<file path="src/rtl/cpu_pkg.sv">
// Shared CPU definitions: instruction geometry, opcode encodings and the
// state encoding of the front-panel button debouncer.
package cpu_pkg;

  localparam int INSTR_W  = 18;
  localparam int OPCODE_W = 3;

  localparam logic [OPCODE_W-1:0] LOAD    = 3'd0;
  localparam logic [OPCODE_W-1:0] ADD     = 3'd1;
  localparam logic [OPCODE_W-1:0] ADDI    = 3'd2;
  localparam logic [OPCODE_W-1:0] SUB     = 3'd3;
  localparam logic [OPCODE_W-1:0] SUBI    = 3'd4;
  localparam logic [OPCODE_W-1:0] MULT    = 3'd5;
  localparam logic [OPCODE_W-1:0] CLEAR   = 3'd6;
  localparam logic [OPCODE_W-1:0] DISPLAY = 3'd7;

  localparam logic [1:0] DB_RELEASED     = 2'd0;
  localparam logic [1:0] DB_PRESS_WAIT   = 2'd1;
  localparam logic [1:0] DB_PRESSED      = 2'd2;
  localparam logic [1:0] DB_RELEASE_WAIT = 2'd3;

  function automatic logic [OPCODE_W-1:0] opcode_of(input logic [INSTR_W-1:0] instr);
    return instr[INSTR_W-1 -: OPCODE_W];
  endfunction

endpackage

</file>
<file path="src/rtl/button_debounce.sv">
// Synchronizes the active-low send button and emits a single-cycle accept
// strobe once a press has been stable for DEBOUNCE_CYCLES samples.
module button_debounce
  import cpu_pkg::*;
#(
  parameter int DEBOUNCE_CYCLES = 1000000
) (
  input  logic clk,
  input  logic reset,
  input  logic send_n,
  output logic accept
);

  localparam int             CW     = $clog2(DEBOUNCE_CYCLES + 1);
  localparam logic [CW-1:0]  ONE    = CW'(1);
  localparam logic [CW-1:0]  LAST   = CW'(DEBOUNCE_CYCLES - 1);
  localparam bit             SINGLE = (DEBOUNCE_CYCLES == 1);

  logic          sync1;
  logic          sync2;
  logic [1:0]    state;
  logic [CW-1:0] count;

  // NOTE: every register here uses <= so all flops sample pre-edge values together.
  always_ff @(posedge clk) begin
    if (reset) begin
      sync1  <= 1'b1;
      sync2  <= 1'b1;
      state  <= DB_RELEASED;
      count  <= '0;
      accept <= 1'b0;
    end else begin
      sync1  <= send_n;
      sync2  <= sync1;
      accept <= 1'b0;
      case (state)
        DB_RELEASED: begin
          if (!sync2) begin
            if (SINGLE) begin
              state  <= DB_PRESSED;
              accept <= 1'b1;
            end else begin
              state <= DB_PRESS_WAIT;
            end
            count <= ONE;
          end
        end
        DB_PRESS_WAIT: begin
          if (sync2) begin
            state <= DB_RELEASED;
            count <= '0;
          end else begin
            count <= count + ONE;
            if (count == LAST) begin
              state  <= DB_PRESSED;
              accept <= 1'b1;
            end
          end
        end
        DB_PRESSED: begin
          if (sync2) begin
            state <= SINGLE ? DB_RELEASED : DB_RELEASE_WAIT;
            count <= ONE;
          end
        end
        DB_RELEASE_WAIT: begin
          // A release is the mirror of a press but never strobes accept.
          if (!sync2) begin
            state <= DB_PRESSED;
            count <= '0;
          end else begin
            count <= count + ONE;
            if (count == LAST) state <= DB_RELEASED;
          end
        end
        default: state <= DB_RELEASED;
      endcase
    end
  end

endmodule

</file>
<file path="src/rtl/instr_capture.sv">
// Captures debounced switch instructions on each KEY3 press into a small
// FIFO that a downstream consumer drains with a valid/ready handshake.
module instr_capture
  import cpu_pkg::*;
#(
  parameter int DEBOUNCE_CYCLES = 1000000,
  parameter int FIFO_DEPTH      = 4
) (
  input  logic                          clk,
  input  logic                          reset,
  input  logic                          send_n,
  input  logic [INSTR_W-1:0]            switches,
  output logic [INSTR_W-1:0]            instr,
  output logic                          instr_valid,
  input  logic                          instr_ready,
  output logic [$clog2(FIFO_DEPTH):0]   fifo_count,
  output logic                          overflow
);

  localparam int               AW   = $clog2(FIFO_DEPTH);
  localparam logic [AW:0]      FULL = (AW + 1)'(FIFO_DEPTH);

  logic               accept;
  logic [INSTR_W-1:0] sw_sync1;
  logic [INSTR_W-1:0] sw_sync2;
  logic [AW-1:0]      wr_ptr;
  logic [AW-1:0]      rd_ptr;
  logic [INSTR_W-1:0] mem [FIFO_DEPTH];
  logic               full;
  logic               pop;
  logic               push;

  button_debounce #(
    .DEBOUNCE_CYCLES(DEBOUNCE_CYCLES)
  ) u_debounce (
    .clk    (clk),
    .reset  (reset),
    .send_n (send_n),
    .accept (accept)
  );

  assign full        = (fifo_count == FULL);
  assign instr_valid = (fifo_count != '0);
  assign pop         = instr_valid && instr_ready;
  // A full FIFO still takes a new entry when the head leaves in the same cycle.
  assign push        = accept && (!full || pop);
  assign instr       = instr_valid ? mem[rd_ptr] : '0;

  // NOTE: storage has no reset; the read mux above hides stale contents when empty.
  always_ff @(posedge clk) begin
    if (push) mem[wr_ptr] <= sw_sync2;
  end

  always_ff @(posedge clk) begin
    if (reset) begin
      sw_sync1   <= '0;
      sw_sync2   <= '0;
      wr_ptr     <= '0;
      rd_ptr     <= '0;
      fifo_count <= '0;
      overflow   <= 1'b0;
    end else begin
      sw_sync1 <= switches;
      sw_sync2 <= sw_sync1;
      overflow <= accept && full && !pop;
      if (push) wr_ptr <= wr_ptr + 1'b1;
      if (pop)  rd_ptr <= rd_ptr + 1'b1;
      case ({push, pop})
        2'b10:   fifo_count <= fifo_count + 1'b1;
        2'b01:   fifo_count <= fifo_count - 1'b1;
        default: fifo_count <= fifo_count;
      endcase
    end
  end

endmodule

</file>
<file path="config.mk">
export PLATFORM = asap7
export DESIGN_NAME = instr_capture
export DESIGN_NICKNAME = d
export VERILOG_FILES = /design/src/rtl/cpu_pkg.sv /design/src/rtl/button_debounce.sv /design/src/rtl/instr_capture.sv
export SDC_FILE = /design/constraint.sdc
export NUM_CORES = 1
export LEC_CHECK = 0
export BUFFER_PORTS_ARGS = -buffer_cell BUFx3_ASAP7_75t_R
export CAP_MARGIN = 20
export CORE_ASPECT_RATIO = 0.8
export CORE_MARGIN = 1
export CORE_UTILIZATION = 32
export CORNER = BC
export CTS_BUF_LIST = BUFx8_ASAP7_75t_R
export DETAILED_ROUTE_END_ITERATION = 12
export PLACE_DENSITY_LB_ADDON = 0.05
export RECOVER_POWER = 50
export SYNTH_ARGS = -nofsm -noshare
export SYNTH_HDL_FRONTEND = slang
export SYNTH_SLANG_ARGS = --single-unit
</file>
<file path="constraint.sdc">
# times in ps, capacitances in fF
create_clock -name clk -period 560 [get_ports clk]
set_clock_uncertainty 15 [all_clocks]
set_input_delay 112 -clock clk [delete_from_list [all_inputs] [get_ports clk]]
set_output_delay 112 -clock clk [all_outputs]
set_load 10 [all_outputs]
</file>
==> flow_metrics.tcl, run 1 <==
set metrics [dict create \
    status "finished clean" \
    wl_um 1940 \
    worst_slew_pin_slew_ps 235 \
    dpl.hpwl_um 1240 \
    synth.area.top_cells "DFFHQNx1 45%, AOI21x1 9.5%, AND4x1 9.1%" \
    slew_headroom_pct 26.6 \
    synth_top_area_share_pct 45.2 \
    nFillCells 1321 \
    power.density_nw_per_um2 7310 \
    crit_path_top_delay_cell "DFFHQNx2" \
    vias_per_cell 7.29 \
    cts_root_buf "BUFx8" \
    worstSkewPairLatency_ps 47 \
    final_cell_mix "142 x DFFHQNx1, 82 x AND4x1, 75 x AOI21x1" \
    portBuffers 44 \
    clk_path_buf_depth 2 \
    numCtsBuffers 17 \
    fin_crit_ps 416 \
    io_pins 45 \
    synth_area_um2 92.2 \
    crit_arrival_ps 289 \
    path_clk_slew_ps 12 \
    via_count 5877 \
    fin_crit_sh_pct 74.3 \
    hold_start "u_debounce.sync1" \
    worstPathRequired_ps 433 \
    gp_congestion 0.536 \
    htreeDepth 4 \
    nets 706 \
    start_util_pct 32.8 \
    timing.rr.start "u_debounce.accept" \
    reg2reg_to "fifo_count[0]" \
    crit_path_start_kind "flip-flop" \
    p_leak_nw 66.8 \
    fmax_mhz 2400 \
    drt-m2-wl_um 947 \
    syn_inst 678 \
    drive_above_1_share_pct 26.9 \
    drt_iter0_drc 215 \
    postRouteAntennaNets 0 \
    die_area_um2 360 \
    path_cells "OA211x2, OA21x2, BUFx3" \
    internal_power_mw 0.559 \
    fp.dieH_um 17.2 \
    overflow 0 \
    clock-sinks 143 \
    slew_violations 0 \
    rrSetupSlack_ps 249 \
    ys_types 31 \
    grt_pass1_vias 5423 \
    postSynthAreaPerCell_um2 0.136 \
    p_sw_share_pct 22.7 \
    r2r_cells 4 \
    path_class "reg2out" \
    finalSetupTns_ps 0 \
    placed_cells 775 \
    final_common_cell "DFFHQNx1" \
    switchingPower_mw 0.164 \
    cts_hold_buffers 0 \
    fin_cells 806 \
    cap_violations 0 \
    fin_area_um2 99.0 \
    grt_pass1_wl_um 3010 \
    core_um2 281 \
    die_width_um 21.0 \
    yosysTopAreaCell "DFFHQNx1" \
    yosys_warnings 1 \
    m4WireLength_um 83 \
    placed_area_um2 94.8 \
    post_cts_resized 0 \
    grt_start_max_net_pins 75 \
    clockPowerShare_pct 43.3 \
    ir_worst_vdd_mv 1.95 \
    setup_viol 0 \
    cp-end-kind "output port" \
    cts_tree "done" \
    worstHoldPathCells 1 \
    yosysSeqAreaShare_pct 45.2 \
    gr-usage-all-layers_pct 6.62 \
    wl_per_cell_um 2.40 \
    cp_max_fo 72 \
    diodes 0 \
    worst_path_largest_cell_delay_ps 126 \
    combPwrFrac_pct 2.4 \
    hold_end "u_debounce.sync2" \
    syn_nets 700 \
    wl_m3_um 877 \
    hp-class "reg2reg" \
    seqPwrFrac_pct 54.3 \
    areaGrowthSynthToFinish_pct 7.36 \
    row_count 55 \
    drtPass1Iterations 4 \
    hold_viol 0 \
    holdWs_ps 16.6 \
    fin_util_pct 35.3 \
    drc 0 \
    rsz0062_at_grt "false" \
    cts_setup_buffers 0 \
    ys_ff_latch 143 \
]
[critical path, delay by kind of cell (launching register included)]
family / cells / cell delay, ps
flops: 1 / 126
compound gates: 2 / 76
buf+inv: 1 / 21
[how the worst max path moves through the flow]
stage	endpoint	depth (start not counted)	slack, ps	start
floorplan	instr[10]	4	281	fifo_count[1]
global placement	instr[11]	3	201	flip-flop
detailed placement	instr[7]	3	201	flip-flop
CTS	instr[7]	3	148	flip-flop
global route	instr[6]	3	136	flip-flop
finish	instr[1]	3	144	flip-flop
[flip-flops by register name, indices dropped and copies added, names as in the netlist, named ones only]
register,count
u_debounce.state,2
u_debounce.sync2,1
u_debounce.count,20
mem,72
sw_sync1,18
u_debounce.sync1,1
u_debounce.accept,1
overflow,1
sw_sync2,18
fifo_count,3
rd_ptr,2
wr_ptr,2
[cell families (layout without fill, tap and decap cells)]
kind of cell	Yosys count	count (layout)	share of synthesized area (%)
AOI/OAI and AO/OA	160	160	20.0
xor gates and xnor gates	6	6	1.04
buffers and inverters	121	139	8.07
DFF	143	143	45.2
and+or+nand+nor	248	248	25.7
[per-stage QoR]
step / power (mW) / setup slack, ps
6_report: 0.723 / 144
3_3_place_gp: 0.423 / 201
5_1_grt: 0.741 / 136
2_1_floorplan: 0.417 / 281
4_1_cts: 0.729 / 148
3_5_place_dp: 0.423 / 201
[layer usage]
metal	track usage (%)	part of all wire (%)
M2	17.3	49
M4	1.97	4.3
M6	0	0
M3	11.8	45
M5	1.43	1.4
M7	0	0
[Yosys cell counts]
library cell  instances
XNOR2x2               5
OR3x1                18
OR4x2                 1
AOI21x1              75
NAND2x1              51
AND3x1               18
OAI21x1              12
OR4x1                14
OA21x2               23
INVx2                 2
BUFx2                47
OR2x2                 4
XOR2x2                1
AND4x1               82
NAND3x1               1
AND2x2               25
NOR2x1               22
OR5x1                 3
AO32x1                3
AND3x2                2
OR3x2                 2
INVx1                59
BUFx6f                3
NOR3x1                4
DFFHQNx1            143
OA33x2                1
AO31x2                1
AO21x1                2
BUFx3                10
AND5x1                1
OA211x2              43
[power by group through the flow]
stage          sequential (mW)  combinational (mW)  clock, mW
6_report                 0.393              0.0171      0.314
2_1_floorplan            0.404              0.0131          0
3_3_place_gp             0.405              0.0173          0
5_1_grt                  0.393              0.0181      0.330
4_1_cts                  0.393              0.0174      0.318
3_5_place_dp             0.405              0.0174          0
[cell type report]
type	count	area, um^2	share of cell area, %
Inverter	61	2.70	2.73
Multi-Input combinational cell	414	43.0	43.5
Clock buffer	19	3.32	3.36
Timing Repair Buffer	47	4.11	4.16
Sequential cell	143	41.7	42.2
Tap cell	110	3.21	3.24
Clock inverter	12	0.860	0.869
No activity file was read; power rests on OpenSTA's default activity.
==> inputs of run 2 (changes only) <==
- clock period: 560 -> 390 ps (I/O delays scaled with it)
==> run 2 against run 1 <==
Combinational power rose by 40%. Cell area is 1.0% higher. Global-route usage decreased by 0.21 points. Worst setup slack got worse by 89 ps. Flip-flop and latch count is the same. Critical path type unchanged. Critical endpoint is now instr[12]. Largest power group unchanged.
==> flow_metrics.tcl, run 2 (synthesized netlist as in run 1, its figures left out) <==
set metrics [dict create \
    status "finished clean" \
    gp_congestion 0.514 \
    start_util_pct 32.8 \
    die_area_um2 360 \
    io_pins 45 \
    drive_above_1_share_pct 27.5 \
    largest_register_ffs 72 \
    cp_max_fo 21 \
    clock-sinks 143 \
    place_ws_ps 91.7 \
    worstSkewPairLatency_ps 49 \
    numCtsBuffers 17 \
    p_leak_nw 67.6 \
    fin_total_pwr_mw 1.06 \
    internal_power_mw 0.802 \
    gr-usage-all-layers_pct 6.41 \
    drtPass1Iterations 4 \
    postRouteAntennaNets 0 \
    reg_top3 "mem x72, u_debounce.count x20" \
    path_class "reg2out" \
    areaGrowthSynthToFinish_pct 8.46 \
    overflow 0 \
    cts_tree "done" \
    slew_violations 0 \
    slew_headroom_pct 31.2 \
    crit_cells 3 \
    fin_crit_ps 335 \
    worst_slew_pin_slew_ps 220 \
    via_count 5903 \
    wl_um 1870 \
    largest_register "mem" \
    critPathTopFamily "simple AND/OR/NAND/NOR gates" \
    fin_crit_sh_pct 85.8 \
    portBuffers 44 \
    final_common_cell "DFFHQNx1" \
    drt_iter0_drc 187 \
    htreeDepth 4 \
    cts_root_buf "BUFx8" \
    timing.rr.start "fifo_count[1]" \
    p_sw_share_pct 24.6 \
    diodes 0 \
    vias_per_cell 7.28 \
    power.density_nw_per_um2 10600 \
    wl_per_cell_um 2.30 \
    dpl.hpwl_um 1230 \
    reg2reg_to "mem[1][13]" \
    worst-path-buf-inv 1 \
    cts_hold_buffers 0 \
    final_cell_mix "142 x DFFHQNx1, 82 x AND4x1, 75 x AOI21x1" \
    cap_violations 0 \
    grt_pass1_wl_um 2900 \
    combPwrFrac_pct 2.3 \
    path_cells "NAND3x1, OA21x2, BUFx3" \
    clockPowerShare_pct 44.7 \
    clk_path_buf_depth 2 \
    m4WireLength_um 112 \
    post_cts_resized 0 \
    drc 0 \
    fp.dieH_um 17.2 \
    holdWs_ps 15.6 \
    rrSetupSlack_ps 98 \
    hp-class "reg2reg" \
    ir_worst_vdd_mv 2.63 \
    die_width_um 21.0 \
    crit_path_top_delay_cell "NAND3x1" \
    crit_arrival_ps 242 \
    drt-m2-wl_um 874 \
    grt_start_max_net_pins 75 \
    worst_path_largest_cell_delay_ps 76 \
    worstPathRequired_ps 297 \
    setup_ws_ps 55.3 \
    switchingPower_mw 0.262 \
    hold_viol 0 \
    row_count 55 \
    path_clk_slew_ps 14 \
    rsz0062_at_grt "false" \
    crit_start "fifo_count[1]" \
    core_um2 281 \
    fmax_mhz 2990 \
    crit_path_start_kind "flip-flop" \
    finalSetupTns_ps 0 \
    wl_m3_um 852 \
    crit_end "instr[12]" \
    fin_util_pct 35.6 \
    nets 710 \
    cts_setup_buffers 0 \
    seqPwrFrac_pct 53.0 \
    setup_viol 0 \
    grt_pass1_vias 5430 \
    r2r_cells 5 \
    cp-end-kind "output port" \
]
[run 2: cell count changes in the layout (fill, tap and decap cells not counted), moves of 2 or more]
| cell | change |
|---|---|
| CKINVDCx5p33 | +2 |
| INVx2 | -4 |
| BUFx3 | +3 |
| INVx5 | +3 |
[run 2: worst min-delay path by stage]
stage | endpoint | from | slack (ps) | cells after the start
3_3_place_gp | u_debounce.sync2 | u_debounce.sync1 | 16 | 1
6_report | sw_sync2[8] | sw_sync1[8] | 16 | 1
2_1_floorplan | u_debounce.sync2 | u_debounce.sync1 | 15 | 1
3_5_place_dp | u_debounce.sync2 | u_debounce.sync1 | 16 | 1
5_1_grt | sw_sync2[8] | sw_sync1[8] | 17 | 1
4_1_cts | u_debounce.sync2 | u_debounce.sync1 | 16 | 1
[run 2: metal layers]
layer	vias to the layer above	track usage, %	part of all wire [%]
M6	0	0	0
M2	3228	16.4	47
M7	-	0	0
M3	234	11.6	46
M5	0	1.40	1.6
M1	2408	-	-
M4	33	2.00	6.0
[run 2: power groups by stage]
stage | registers (mW) | clock network [mW] | logic, mW
final | 0.564 | 0.476 | 0.0240
after global routing | 0.564 | 0.502 | 0.0255
after global placement | 0.583 | 0 | 0.0243
after CTS | 0.564 | 0.484 | 0.0245
after floorplan | 0.580 | 0 | 0.0187
after detailed placement | 0.583 | 0 | 0.0245
[run 2: cell type report]
type | count | area [um^2]
clock buffer | 18 | 3.15
clock inverter | 14 | 1.74
fill | 1364 | 181
inverter | 61 | 2.68
multi-input combinational | 414 | 43.0
sequential | 143 | 41.7
tap | 110 | 3.21
timing repair buffer | 51 | 4.45
[run 2: stage by stage]
step,cell area (um^2),std cells
finish,100,811
detailed placement,95.2,779
floorplan,92.2,678
global placement,95.2,779
global route,100,811
CTS,100,811
